## src/rtl/led_fader.sv

```systemverilog
// ----------------------------------------------------------------------------
// led_fader
// Per-LED PWM fade stage. Each pattern bit is an on/off brightness target; a
// per-channel brightness register ramps toward that target by one step per
// fade tick. Each pin is driven by comparing the channel duty against a shared
// free-running PWM counter, so pattern changes cross-fade instead of snapping.
//
// Optional feature macro: LED_FADER_GAMMA_EN
//   When defined, duty = (b*b) >> PWM_BITS through a registered stage, so leds
//   lag brightness by two cycles. When undefined, duty = b and leds lag it by
//   one cycle.
//
// Parameters
//   NLEDS      number of LED channels
//   PWM_BITS   width of the PWM counter and brightness registers
//   STEP_LOG2  fade tick period is 2^STEP_LOG2 clk cycles (1..24)
//
// Ports
//   clk           in   single clock, all state on posedge
//   resetn        in   synchronous active-low reset
//   pattern       in   [NLEDS]      target pattern, bit i=1 -> LED i full on
//   leds          out  [NLEDS]      registered PWM pin outputs
//   busy          out  1            registered, high while any channel fades
//   o_dbg_state   out  [2*NLEDS]    per-channel FSM state, channel i at [2i+:2]
//   o_dbg_bright  out  [NLEDS*PWM_BITS] per-channel brightness, channel i at
//                                   [i*PWM_BITS +: PWM_BITS]
//
// Handshake: none. pattern is a level input that may change on any cycle and
// is sampled unconditionally every clock; outputs are valid every cycle.
// ----------------------------------------------------------------------------
module led_fader #(
  parameter int NLEDS     = 8,
  parameter int PWM_BITS  = 8,
  parameter int STEP_LOG2 = 14
) (
  input  logic                      clk,
  input  logic                      resetn,
  input  logic [NLEDS-1:0]          pattern,
  output logic [NLEDS-1:0]          leds,
  output logic                      busy,
  output logic [2*NLEDS-1:0]        o_dbg_state,
  output logic [NLEDS*PWM_BITS-1:0] o_dbg_bright
);

  localparam logic [PWM_BITS-1:0] BMAX = '1;
  localparam logic [PWM_BITS-1:0] ONE  = PWM_BITS'(1);

  typedef enum logic [1:0] {
    ST_OFF     = 2'd0,
    ST_RISING  = 2'd1,
    ST_ON      = 2'd2,
    ST_FALLING = 2'd3
  } chan_state_t;

  logic [NLEDS-1:0]     r_pattern_q;
  logic [PWM_BITS-1:0]  r_pwm_cnt;
  logic [STEP_LOG2-1:0] r_pre_cnt;
  chan_state_t          r_state      [NLEDS];
  chan_state_t          w_state_nxt  [NLEDS];
  logic [PWM_BITS-1:0]  r_bright     [NLEDS];
  logic [PWM_BITS-1:0]  w_bright_nxt [NLEDS];
  logic [PWM_BITS-1:0]  w_duty       [NLEDS];
  logic [NLEDS-1:0]     w_moving;
  logic                 w_tick;

  assign w_tick = &r_pre_cnt;

  // Input register, PWM counter and fade prescaler; counters wrap naturally.
  always_ff @(posedge clk) begin
    if (!resetn) begin
      r_pattern_q <= '0;
      r_pwm_cnt   <= '0;
      r_pre_cnt   <= '0;
    end else begin
      r_pattern_q <= pattern;
      r_pwm_cnt   <= r_pwm_cnt + ONE;
      r_pre_cnt   <= r_pre_cnt + STEP_LOG2'(1);
    end
  end

  // Channel state register.
  always_ff @(posedge clk) begin
    if (!resetn) begin
      for (int i = 0; i < NLEDS; i++) begin
        r_state[i]  <= ST_OFF;
        r_bright[i] <= '0;
      end
    end else begin
      for (int i = 0; i < NLEDS; i++) begin
        r_state[i]  <= w_state_nxt[i];
        r_bright[i] <= w_bright_nxt[i];
      end
    end
  end

  // Channel next-state. A reversal takes priority over a tick so brightness
  // holds on the reversal cycle. A reversal can leave a channel moving while
  // already at the endpoint it is heading to (e.g. a 1-cycle pattern pulse);
  // such a channel settles on the next cycle without stepping, so b never wraps.
  always_comb begin
    for (int i = 0; i < NLEDS; i++) begin
      w_state_nxt[i]  = r_state[i];
      w_bright_nxt[i] = r_bright[i];
      case (r_state[i])
        ST_OFF: begin
          if (r_pattern_q[i]) w_state_nxt[i] = ST_RISING;
        end
        ST_RISING: begin
          if (!r_pattern_q[i]) begin
            w_state_nxt[i] = ST_FALLING;
          end else if (r_bright[i] == BMAX) begin
            w_state_nxt[i] = ST_ON;
          end else if (w_tick) begin
            w_bright_nxt[i] = r_bright[i] + ONE;
            if (r_bright[i] == BMAX - ONE) w_state_nxt[i] = ST_ON;
          end
        end
        ST_ON: begin
          if (!r_pattern_q[i]) w_state_nxt[i] = ST_FALLING;
        end
        ST_FALLING: begin
          if (r_pattern_q[i]) begin
            w_state_nxt[i] = ST_RISING;
          end else if (r_bright[i] == '0) begin
            w_state_nxt[i] = ST_OFF;
          end else if (w_tick) begin
            w_bright_nxt[i] = r_bright[i] - ONE;
            if (r_bright[i] == ONE) w_state_nxt[i] = ST_OFF;
          end
        end
        default: begin
          w_state_nxt[i]  = ST_OFF;
          w_bright_nxt[i] = '0;
        end
      endcase
    end
  end

  always_comb begin
    w_moving = '0;
    for (int i = 0; i < NLEDS; i++) begin
      w_moving[i] = (r_state[i] == ST_RISING) || (r_state[i] == ST_FALLING);
    end
  end

`ifdef LED_FADER_GAMMA_EN
  // Square-law duty, truncated back to PWM_BITS, registered for timing.
  logic [2*PWM_BITS-1:0] w_sq    [NLEDS];
  logic [PWM_BITS-1:0]   r_duty  [NLEDS];

  always_comb begin
    for (int i = 0; i < NLEDS; i++) begin
      w_sq[i] = {{PWM_BITS{1'b0}}, r_bright[i]} * {{PWM_BITS{1'b0}}, r_bright[i]};
    end
  end

  always_ff @(posedge clk) begin
    if (!resetn) begin
      for (int i = 0; i < NLEDS; i++) r_duty[i] <= '0;
    end else begin
      for (int i = 0; i < NLEDS; i++) r_duty[i] <= PWM_BITS'(w_sq[i] >> PWM_BITS);
    end
  end

  always_comb begin
    for (int i = 0; i < NLEDS; i++) w_duty[i] = r_duty[i];
  end
`else
  always_comb begin
    for (int i = 0; i < NLEDS; i++) w_duty[i] = r_bright[i];
  end
`endif

  // Strict '>' means duty 0 is always dark and duty BMAX has one dark cycle
  // per PWM period.
  always_ff @(posedge clk) begin
    if (!resetn) begin
      leds <= '0;
      busy <= 1'b0;
    end else begin
      for (int i = 0; i < NLEDS; i++) leds[i] <= (w_duty[i] > r_pwm_cnt);
      busy <= |w_moving;
    end
  end

  always_comb begin
    for (int i = 0; i < NLEDS; i++) begin
      o_dbg_state[2*i +: 2]                = r_state[i];
      o_dbg_bright[i*PWM_BITS +: PWM_BITS] = r_bright[i];
    end
  end

endmodule

```

## config.mk

```make
export PLATFORM = asap7
export DESIGN_NAME = led_fader
export DESIGN_NICKNAME = d
export VERILOG_FILES = /design/src/rtl/led_fader.sv
export SDC_FILE = /design/constraint.sdc
export NUM_CORES = 1
export LEC_CHECK = 0
export BUFFER_PORTS_ARGS = -buffer_cell BUFx3_ASAP7_75t_R
export CORE_ASPECT_RATIO = 1.5
export CORE_MARGIN = 0.75
export CORE_UTILIZATION = 55
export CORNER = BC
export DETAILED_ROUTE_END_ITERATION = 10
export GPL_TIMING_DRIVEN = 0
export HOLD_SLACK_MARGIN = 3.0
export PLACE_DENSITY = 0.8
export SYNTH_ARGS = -nofsm -noshare
export SYNTH_HDL_FRONTEND = slang
export SYNTH_SLANG_ARGS = --single-unit
```

## constraint.sdc

```tcl
# times in ps, capacitances in fF
create_clock -name clk -period 230 [get_ports clk]
set_clock_uncertainty 15 [all_clocks]
set_input_delay 11.5 -clock clk [delete_from_list [all_inputs] [get_ports clk]]
set_output_delay 11.5 -clock clk [all_outputs]
set_load 1 [all_outputs]
```

## asap7_excerpts/config.mk

```make
# From asap7/config.mk (excerpt)
# The design's config.mk overrides what is set with ?=.
export DONT_USE_CELLS          = *x1p*_ASAP7* *xp*_ASAP7*
export DONT_USE_CELLS          += SDF* ICG*
export MIN_ROUTING_LAYER       ?= M2
export MIN_CLK_ROUTING_LAYER   ?= M4
export MAX_ROUTING_LAYER       ?= M7
```

## asap7_excerpts/tech.lef

```lef
# From asap7/lef/asap7_tech_1x_201209.lef (excerpt)
LAYER M1
  TYPE ROUTING ;
  DIRECTION VERTICAL ;
  PITCH 0.036 ;
  WIDTH 0.018 ;
END M1
LAYER M2
  TYPE ROUTING ;
  DIRECTION HORIZONTAL ;
  WIDTH 0.018 ;
  PITCH 0.045 0.036 ;
END M2
LAYER M3
  TYPE ROUTING ;
  DIRECTION VERTICAL ;
  PITCH 0.036 ;
  WIDTH 0.018 ;
END M3
LAYER M4
  TYPE ROUTING ;
  DIRECTION HORIZONTAL ;
  PITCH 0.048 ;
  WIDTH 0.024 ;
END M4
LAYER M5
  TYPE ROUTING ;
  DIRECTION VERTICAL ;
  PITCH 0.048 ;
  WIDTH 0.024 ;
END M5
LAYER M6
  TYPE ROUTING ;
  DIRECTION HORIZONTAL ;
  PITCH 0.064 ;
  WIDTH 0.032 ;
END M6
LAYER M7
  TYPE ROUTING ;
  DIRECTION VERTICAL ;
  PITCH 0.064 ;
  WIDTH 0.032 ;
  TYPE ROUTING ;
  DIRECTION VERTICAL ;
END M7
# From asap7/lef/asap7sc7p5t_28_R_1x_220121a.lef (excerpt)
SITE asap7sc7p5t
  CLASS CORE ;
  SIZE 0.054 BY 0.270 ;
END asap7sc7p5t
```

## asap7_excerpts/setRC.tcl

```tcl
# From asap7/setRC.tcl (excerpt)
# kohm/um and fF/um, for estimates until the routed wires are extracted.
set_layer_rc -layer M2 -resistance 4.62311E-02 -capacitance 1.84542E-01
set_layer_rc -layer M3 -resistance 3.63251E-02 -capacitance 1.53955E-01
set_layer_rc -layer M4 -resistance 2.03083E-02 -capacitance 1.89434E-01
set_layer_rc -layer M5 -resistance 1.93005E-02 -capacitance 1.71593E-01
set_layer_rc -layer M6 -resistance 1.18619E-02 -capacitance 1.76146E-01
set_layer_rc -layer M7 -resistance 1.25311E-02 -capacitance 1.47030E-01
set_wire_rc -signal -resistance 3.23151E-02 -capacitance 1.73323E-01
set_wire_rc -clock -resistance 5.13971E-02 -capacitance 1.44549E-01
```

## asap7_excerpts/cells.lib

```liberty
/* An excerpt, not the whole library; the values are those that the flow read. It holds, for a
   selection of cell families, the type with the most instances after synthesis. Some cells of the
   worst setup path after synthesis are included. Some of that path's arcs have their delay table,
   with only the index points near the path's slews and loads. Where several tables fit an arc's
   edges, the slowest sets its delay; tables that set no delay on this path are left out. All files
   have the units and conditions of the first. Everything else is left out. */
/* asap7/lib/NLDM/asap7sc7p5t_INVBUF_RVT_FF_nldm_220122.lib.gz */
library (asap7sc7p5t_INVBUF_RVT_FF_nldm_211120) {
  delay_model : table_lookup;
  capacitive_load_unit (1,ff);
  leakage_power_unit : "1pW";
  time_unit : "1ps";
  voltage_unit : "1V";
  nom_temperature : 0;
  nom_voltage : 0.77;
  operating_conditions (PVT_0P77V_0C) {
    process : 1;
    temperature : 0;
    voltage : 0.77;
  }
  lu_table_template (delay_template_7x7_x1) {
    variable_1 : input_net_transition;
    variable_2 : total_output_net_capacitance;
  }
  cell (BUFx6f_ASAP7_75t_R) {
    area : 0.1458;
    pin (Y) {
      direction : output;
      function : "A";
      max_capacitance : 184.32;
      timing () {
        related_pin : "A";
        timing_sense : positive_unate;
        timing_type : combinational;
        cell_fall (delay_template_7x7_x1) {
          index_1 ("10, 20");
          index_2 ("5.76, 11.52, 23.04");
          values ( \
            "14.9841, 17.745, 22.5971", \
            "18.0847, 20.795, 25.6444" \
          );
        }
      }
    }
    pin (A) {
      direction : input;
      capacitance : 1.33316;
    }
  }
  cell (INVx1_ASAP7_75t_R) {
    area : 0.04374;
    leakage_power () {
      value : 32.6162;
    }
    pin (Y) {
      direction : output;
      function : "!A";
      max_capacitance : 46.08;
    }
    pin (A) {
      direction : input;
      capacitance : 0.683716;
    }
  }
}
/* asap7/lib/NLDM/asap7sc7p5t_OA_RVT_FF_nldm_211120.lib.gz */
library (asap7sc7p5t_OA_RVT_FF_nldm_211120) {
  lu_table_template (delay_template_7x7_x1) {
    variable_1 : input_net_transition;
    variable_2 : total_output_net_capacitance;
  }
  cell (OA222x2_ASAP7_75t_R) {
    area : 0.17496;
    pin (Y) {
      direction : output;
      function : "(A1 * B1 * C1) + (A1 * B1 * C2) + (A1 * B2 * C1) + (A1 * B2 * C2) + (A2 * B1 * C1) + (A2 * B1 * C2) + (A2 * B2 * C1) + (A2 * B2 * C2)";
      max_capacitance : 92.16;
      timing () {
        related_pin : "A2";
        timing_sense : positive_unate;
        timing_type : combinational;
        when : "(!A1 * !B1 * B2 * !C1 * C2)";
        cell_rise (delay_template_7x7_x1) {
          index_1 ("20, 40, 80");
          index_2 ("1.44, 2.88");
          values ( \
            "28.7278, 31.8048", \
            "34.2463, 37.322", \
            "42.1194, 45.2584" \
          );
        }
      }
    }
    pin (A1) {
      direction : input;
      capacitance : 0.652848;
    }
    pin (A2) {
      direction : input;
      capacitance : 0.609361;
    }
    pin (B1) {
      direction : input;
      capacitance : 0.608128;
    }
    pin (B2) {
      direction : input;
      capacitance : 0.56258;
    }
    pin (C1) {
      direction : input;
      capacitance : 0.611638;
    }
    pin (C2) {
      direction : input;
      capacitance : 0.578249;
    }
  }
}
/* asap7/lib/NLDM/asap7sc7p5t_SIMPLE_RVT_FF_nldm_211120.lib.gz */
library (asap7sc7p5t_SIMPLE_RVT_FF_nldm_250407) {
  lu_table_template (delay_template_7x7) {
    variable_1 : input_net_transition;
    variable_2 : total_output_net_capacitance;
  }
  cell (AND2x2_ASAP7_75t_R) {
    area : 0.08748;
    cell_leakage_power : 91.3895;
    leakage_power () {
      value : 91.3895;
    }
    pin (Y) {
      direction : output;
      function : "(A * B)";
      max_capacitance : 92.16;
    }
    pin (A) {
      direction : input;
      capacitance : 0.565527;
    }
    pin (B) {
      direction : input;
      capacitance : 0.577011;
    }
  }
  cell (AND2x4_ASAP7_75t_R) {
    area : 0.1458;
    pin (Y) {
      direction : output;
      function : "(A * B)";
      max_capacitance : 184.32;
      timing () {
        related_pin : "B";
        timing_sense : positive_unate;
        timing_type : combinational;
        cell_rise (delay_template_7x7) {
          index_1 ("5, 10");
          index_2 ("2.88, 5.76, 11.52");
          values ( \
            "14.0492, 16.5452, 20.8609", \
            "15.5063, 17.9984, 22.314" \
          );
        }
      }
    }
    pin (A) {
      direction : input;
      capacitance : 1.12829;
    }
    pin (B) {
      direction : input;
      capacitance : 1.0873;
    }
  }
  cell (NOR3x2_ASAP7_75t_R) {
    area : 0.2916;
    pin (Y) {
      direction : output;
      function : "(!A * !B * !C)";
      max_capacitance : 92.16;
      timing () {
        related_pin : "A";
        timing_sense : negative_unate;
        timing_type : combinational;
        cell_rise (delay_template_7x7) {
          index_1 ("5, 10, 20");
          index_2 ("5.76, 11.52");
          values ( \
            "12.7202, 20.3401", \
            "14.1009, 21.7628", \
            "16.9854, 24.6814" \
          );
        }
      }
    }
    pin (A) {
      direction : input;
      capacitance : 2.90047;
    }
    pin (B) {
      direction : input;
      capacitance : 2.83544;
    }
    pin (C) {
      direction : input;
      capacitance : 2.63188;
    }
  }
  cell (OR5x1_ASAP7_75t_R) {
    area : 0.11664;
    pin (Y) {
      direction : output;
      function : "(A) + (B) + (C) + (D) + (E)";
      max_capacitance : 46.08;
      timing () {
        related_pin : "A";
        timing_sense : positive_unate;
        timing_type : combinational;
        cell_fall (delay_template_7x7) {
          index_1 ("10, 20, 40, 80");
          index_2 ("0.72, 1.44");
          values ( \
            "25.8202, 29.002", \
            "28.3299, 31.511", \
            "33.325, 36.5633", \
            "40.8286, 43.9722" \
          );
        }
      }
    }
    pin (A) {
      direction : input;
      capacitance : 0.56734;
    }
    pin (B) {
      direction : input;
      capacitance : 0.522478;
    }
    pin (C) {
      direction : input;
      capacitance : 0.520474;
    }
    pin (D) {
      direction : input;
      capacitance : 0.52088;
    }
    pin (E) {
      direction : input;
      capacitance : 0.561649;
    }
  }
  cell (XNOR2x2_ASAP7_75t_R) {
    area : 0.16038;
    pin (Y) {
      direction : output;
      function : "(A * B) + (!A * !B)";
      max_capacitance : 92.16;
      timing () {
        related_pin : "B";
        timing_sense : non_unate;
        timing_type : combinational;
        cell_rise (delay_template_7x7) {
          index_1 ("10, 20");
          index_2 ("1.44, 2.88");
          values ( \
            "21.748, 24.0141", \
            "24.3823, 26.647" \
          );
        }
      }
    }
    pin (A) {
      direction : input;
      capacitance : 1.08224;
    }
    pin (B) {
      direction : input;
      capacitance : 1.01434;
    }
  }
}
/* asap7/lib/NLDM/asap7sc7p5t_SEQ_RVT_FF_nldm_220123.lib */
library (asap7sc7p5t_SEQ_RVT_FF_nldm_220123) {
  cell (DFFHQNx1_ASAP7_75t_R) {
    area : 0.2916;
    leakage_power () {
      value : 150.698;
    }
    pin (QN) {
      direction : output;
      function : "IQN";
      max_capacitance : 46.08;
    }
    pin (CLK) {
      direction : input;
      capacitance : 0.52201;
    }
    pin (D) {
      direction : input;
      capacitance : 0.62135;
    }
    ff (IQN,IQNN) {
      clocked_on : "CLK";
      next_state : "!D";
    }
  }
}
```

Use of the excerpt's cells after synthesis
- cells by type (library cell ; number ; area (sq um)):
    DFFHQNx1 ; 119 ; 34.700
    AND2x2 ; 115 ; 10.060
    INVx1 ; 113 ; 4.943
    XNOR2x2 ; 91 ; 14.595
    OR5x1 ; 11 ; 1.283
    AND2x4 ; 4 ; 0.583
    BUFx6f ; 2 ; 0.292
    NOR3x2 ; 1 ; 0.292
    OA222x2 ; 1 ; 0.175
    types not in the excerpt (29) ; 588 ; 60.420
    all cells ; 1045 ; 127.342

Worst setup path after synthesis, arc by arc
No wires, ideal clock.
- kind: register to register
- clock arrival at the launching flip-flop: 0.0 ps
- arc by arc (library cell ; timing arc ; transitions ; input slew (ps) ; fanout ; output load (fF) ; arc delay (ps)):
    DFFHQNx1 ; CLK->QN ; rise->fall ; 0.0 ; 5 ; 3.99 ; 43.5
    OR5x1 ; A->Y ; fall->fall ; 30.0 ; 1 ; 1.33 ; 33.5
    BUFx6f ; A->Y ; fall->fall ; 14.9 ; 9 ; 8.61 ; 17.8
    NOR3x2 ; A->Y ; fall->rise ; 10.9 ; 10 ; 5.81 ; 14.4
    OA222x2 ; A2->Y ; rise->rise ; 27.1 ; 1 ; 0.69 ; 29.1
    BUFx3 ; A->Y ; rise->rise ; 9.0 ; 9 ; 5.97 ; 17.6
    AND4x1 ; C->Y ; rise->rise ; 15.1 ; 1 ; 1.01 ; 23.9
    XNOR2x2 ; B->Y ; rise->rise ; 12.3 ; 1 ; 1.09 ; 21.8
    AND2x4 ; B->Y ; rise->rise ; 8.4 ; 1 ; 0.62 ; 13.1
- arrival time: 214.7 ps
- required time: 200.1 ps
- path slack: -14.6 ps

==> run_results.csv <==
group,metric,value,unit
placed_design,gp_congestion,0.5895,
yosys,syn_area,127.3,µm²
yosys,syn_inst,1045,
critical_path,crit_type,"register to register",
job,cap_violations,0,
detailed_routing,drcViolationCount,0,
sta,hold_viol_final,0,
yosys,yosysTopAreaCell,"DFFHQNx1",
power_and_ir_drop,internal-power,1.780,mW
yosys,synth-compound-area-share,16.52,%
layout,antennaDiodeCount,0,
power_and_ir_drop,leakagePower,124.0,nW
worst_hold_path,whs_endpoint,"r_pre_cnt[10]$_SDFF_PN0_",
global_route,grtUsagem3,30.64,%
sta,finalSetupViolations,50,
yosys,ys_warn_count,1,
clock_network,cts_tree,"done",
critical_path,endpoint_kind,"register",
clock_network,cts.sink_count,119,
clock_network,cts_root_buffer,"BUFx4",
detailed_routing,routedWlPerCell,2.181,µm
worst_hold_path,hold_path.class,"input port to register",
detailed_routing,antenna_left,0,
die,row_count,68,
power_and_ir_drop,ir_drop,0.006997,V
detailed_routing,vias_per_cell,7.404,
yosys,yosysSeqAreaShare,27.25,%
detailed_routing,via_count,10540,
power_and_ir_drop,switching_share,24.89,%
yosys,yosys.area_share.simple,30.54,%
yosys,syn-mean-instance-area,0.1219,µm²
sta,max_freq,4.053,GHz
sta,worst_slack,-16.71,ps
yosys,ys_types,38,
placed_design,place_area,140.0,µm²
yosys,ys_ff_latch,119,
layout,area_growth,23.26,%
detailed_routing,firstDrtPassIters,4,
sta,final.setup.tns,-335.5,ps
sta,slew_headroom,77.73,%
sta,drv_slew,0,
worst_hold_path,hold_path.startpoint,"resetn",
sta,tightestPinTransition,71.25,ps
placed_design,dpl.hpwl,2165,µm
global_route,grt_max_degree,17,
worst_hold_path,worst_hold_path.num_cells,5,
placed_design,dpl.cell_count,1278,
critical_path,rrSetupSlack,-17,ps
global_route,top_usage_layer,"M3",
outcome,status,"finished with violations",
global_route,grt_pass1_wl,4698,µm
global_route,grt_use_m2,27.01,%
yosys,synth_comb_area_leader,"simple AND/OR/NAND/NOR gates",
placed_design,port_buffers,97,
layout,finalNonFillerCells,1424,
die,die_w,13.92,µm
global_route,grt_pass1_vias,9447,
yosys,synthTopCellsByArea,"DFFHQNx1 (27%), XNOR2x2 (11%), AND2x2 (7.9%), AND3x1 (5.6%), BUFx2 (4.1%)",
die,chipHeight,20.14,µm
critical_path,cp_max_fo,9,
clock_network,clk_latency,63,ps
global_route,track_usage,13.26,%
power_and_ir_drop,seqPwrFrac,36.5,%
yosys,yosysMostFrequentCell,"DFFHQNx1",
die,initial_core_util,56.09,%
critical_path,arrival,289,ps
global_route,m4_usage,2.860,%
power_and_ir_drop,combPwrFrac,19.7,%
clock_network,h-tree-depth,4,
yosys,syn-num-nets,1055,
power_and_ir_drop,power_switching,589.9,µW
clock_network,cts_buffers,17,
layout,final_util,69.14,%
yosys,synth_top_area_share,27.25,%
sta,fin_crit_sh,107.3,%
power_and_ir_drop,p_clk_share,43.8,%
clock_network,clk_pin_slew,11,ps
critical_path,rr_worst_depth,8,
layout,layout-drive-gt1-share,52.48,%
die,dieArea,280.3,µm²
yosys,async_flop_share,0,%
outcome,violations,"negative setup slack",
yosys,synth_ff_type,"DFFHQNx1",
critical_path,critPathRequiredTime,272,ps
critical_path,rr_startpoint,"r_pre_cnt[0]$_SDFF_PN0_",
die,ioPinCount,99,
yosys,netlist_top_cells_count,"DFFHQNx1 (119), AND2x2 (115), INVx1 (113)",
die,core_area,227.0,µm²
power_and_ir_drop,p_per_area,15100,nW/µm²
sta,fin_crit,246.7,ps
critical_path,critPathLaunchType,"register",
layout,design_area,157.0,µm²
critical_path,r2r-end,"r_state[1][5]$_SDFFE_PN0P_",
layout,nNetsFinal,1286,
detailed_routing,finalWirelength,3106,µm
clock_network,cts_buffer_depth,2,
sta,rsz0062_at_grt,"true",
yosys,synth-xor-area-share,14.74,%
detailed_routing,drt_iter0_drc,233,
global_route,overflow,0,
yosys,synthAdderAreaFrac,1.752,%
-- worst max path at each step --
stage / startpoint / end / slack (ps)
after global routing: r_pre_cnt[12]$_SDFF_PN0_ / r_bright[1][6]$_SDFFE_PN0P_ / -19
after CTS: r_pre_cnt[0]$_SDFF_PN0_ / r_state[1][5]$_SDFFE_PN0P_ / -15
after floorplan: r_pre_cnt[0]$_SDFF_PN0_ / r_state[1][5]$_SDFFE_PN0P_ / -14
after global placement: r_pre_cnt[0]$_SDFF_PN0_ / r_bright[1][5]$_SDFFE_PN0P_ / -31
after detailed placement: r_pre_cnt[0]$_SDFF_PN0_ / r_bright[1][5]$_SDFFE_PN0P_ / -33
final: r_pre_cnt[0]$_SDFF_PN0_ / r_state[1][5]$_SDFFE_PN0P_ / -17
-- metal layers --
metal	routed length [µm]	vias to the layer above	part of all wire (%)
M7	0	-	0
M6	0	0	0
M5	69	0	2.2
M4	319	95	10
M3	1706	707	55
M2	1010	5726	33
M1	-	4015	-
-- logic make-up after synthesis --
family	Yosys count
AOI/OAI and AO/OA	178
xor gates and xnor gates	116
adders and majority gates	17
buffers and inverters	201
DFF	119
and+or+nand+nor	414
-- final cells by class --
cell class	instances	area [µm²]
inverters	113	4.943
repair buffers	216	18.69
multi-input cells	726	81.17
clock inverters	2	0.1458
clock buffers	29	5.759
fillers	1201	70.07
well taps	136	3.966
flip-flops and latches	119	34.80
plain buffers	83	7.494
-- registers in the layout, indices dropped and copies added (netlist names) --
name         count
r_state         16
r_pattern_q      8
leds             8
r_pwm_cnt        8
busy             1
r_bright        64
r_pre_cnt       14
-- layout by cell type, fill, tap and decap left out, types with 27 or more instances in the layout --
| master | n |
|---|---|
| AO21x1 | 30 |
| AND4x1 | 40 |
| NAND2x1 | 45 |
| AND3x1 | 81 |
| AND2x2 | 114 |
| BUFx3 | 167 |
| BUFx2 | 110 |
| DFFHQNx1 | 112 |
| OA211x2 | 41 |
| XNOR2x2 | 91 |
| NOR2x1 | 27 |
| INVx1 | 113 |
-- power by group through the flow --
stage | clock [mW] | sequential (mW) | combinational (mW)
floorplan | 0 | 0.885 | 0.341
global placement | 0 | 0.889 | 0.417
detailed placement | 0 | 0.889 | 0.420
CTS | 1.04 | 0.865 | 0.453
global route | 1.07 | 0.867 | 0.484
finish | 1.04 | 0.865 | 0.467
-- critical path, stage by stage, from the launching register on --
cell,delay (ps)
DFFHQNx2,43
OR5x1,35
BUFx6f,16
OR3x1,21
BUFx6f,18
OR5x1,32
AO221x1,27
XNOR2x1,19
AND2x4,14
-- metrics by stage --
| step | setup slack [ps] | hold WS, ps | total power, mW |
|---|---|---|---|
| 5_1_grt | -19.45 | 6.582 | 2.418 |
| 3_5_place_dp | -32.68 | 9.508 | 1.309 |
| 4_1_cts | -15.25 | 4.906 | 2.358 |
| 2_1_floorplan | -14.00 | -1.347 | 1.226 |
| 3_3_place_gp | -30.80 | 9.418 | 1.306 |
| 6_report | -16.71 | 9.245 | 2.370 |
-- what timing repair did --
item | 4_1_cts | 5_1_grt
hold buffers | 53 | 0
hold endpoints to repair | 119 | 0
gates cloned | 1 | 4
gates resized for setup | 27 | 26
pin swaps | 8 | 20
setup buffers | 31 | 31
endpoints found under the setup margin | 70 | 66
Note: power is estimated with default switching activity, not from simulation.
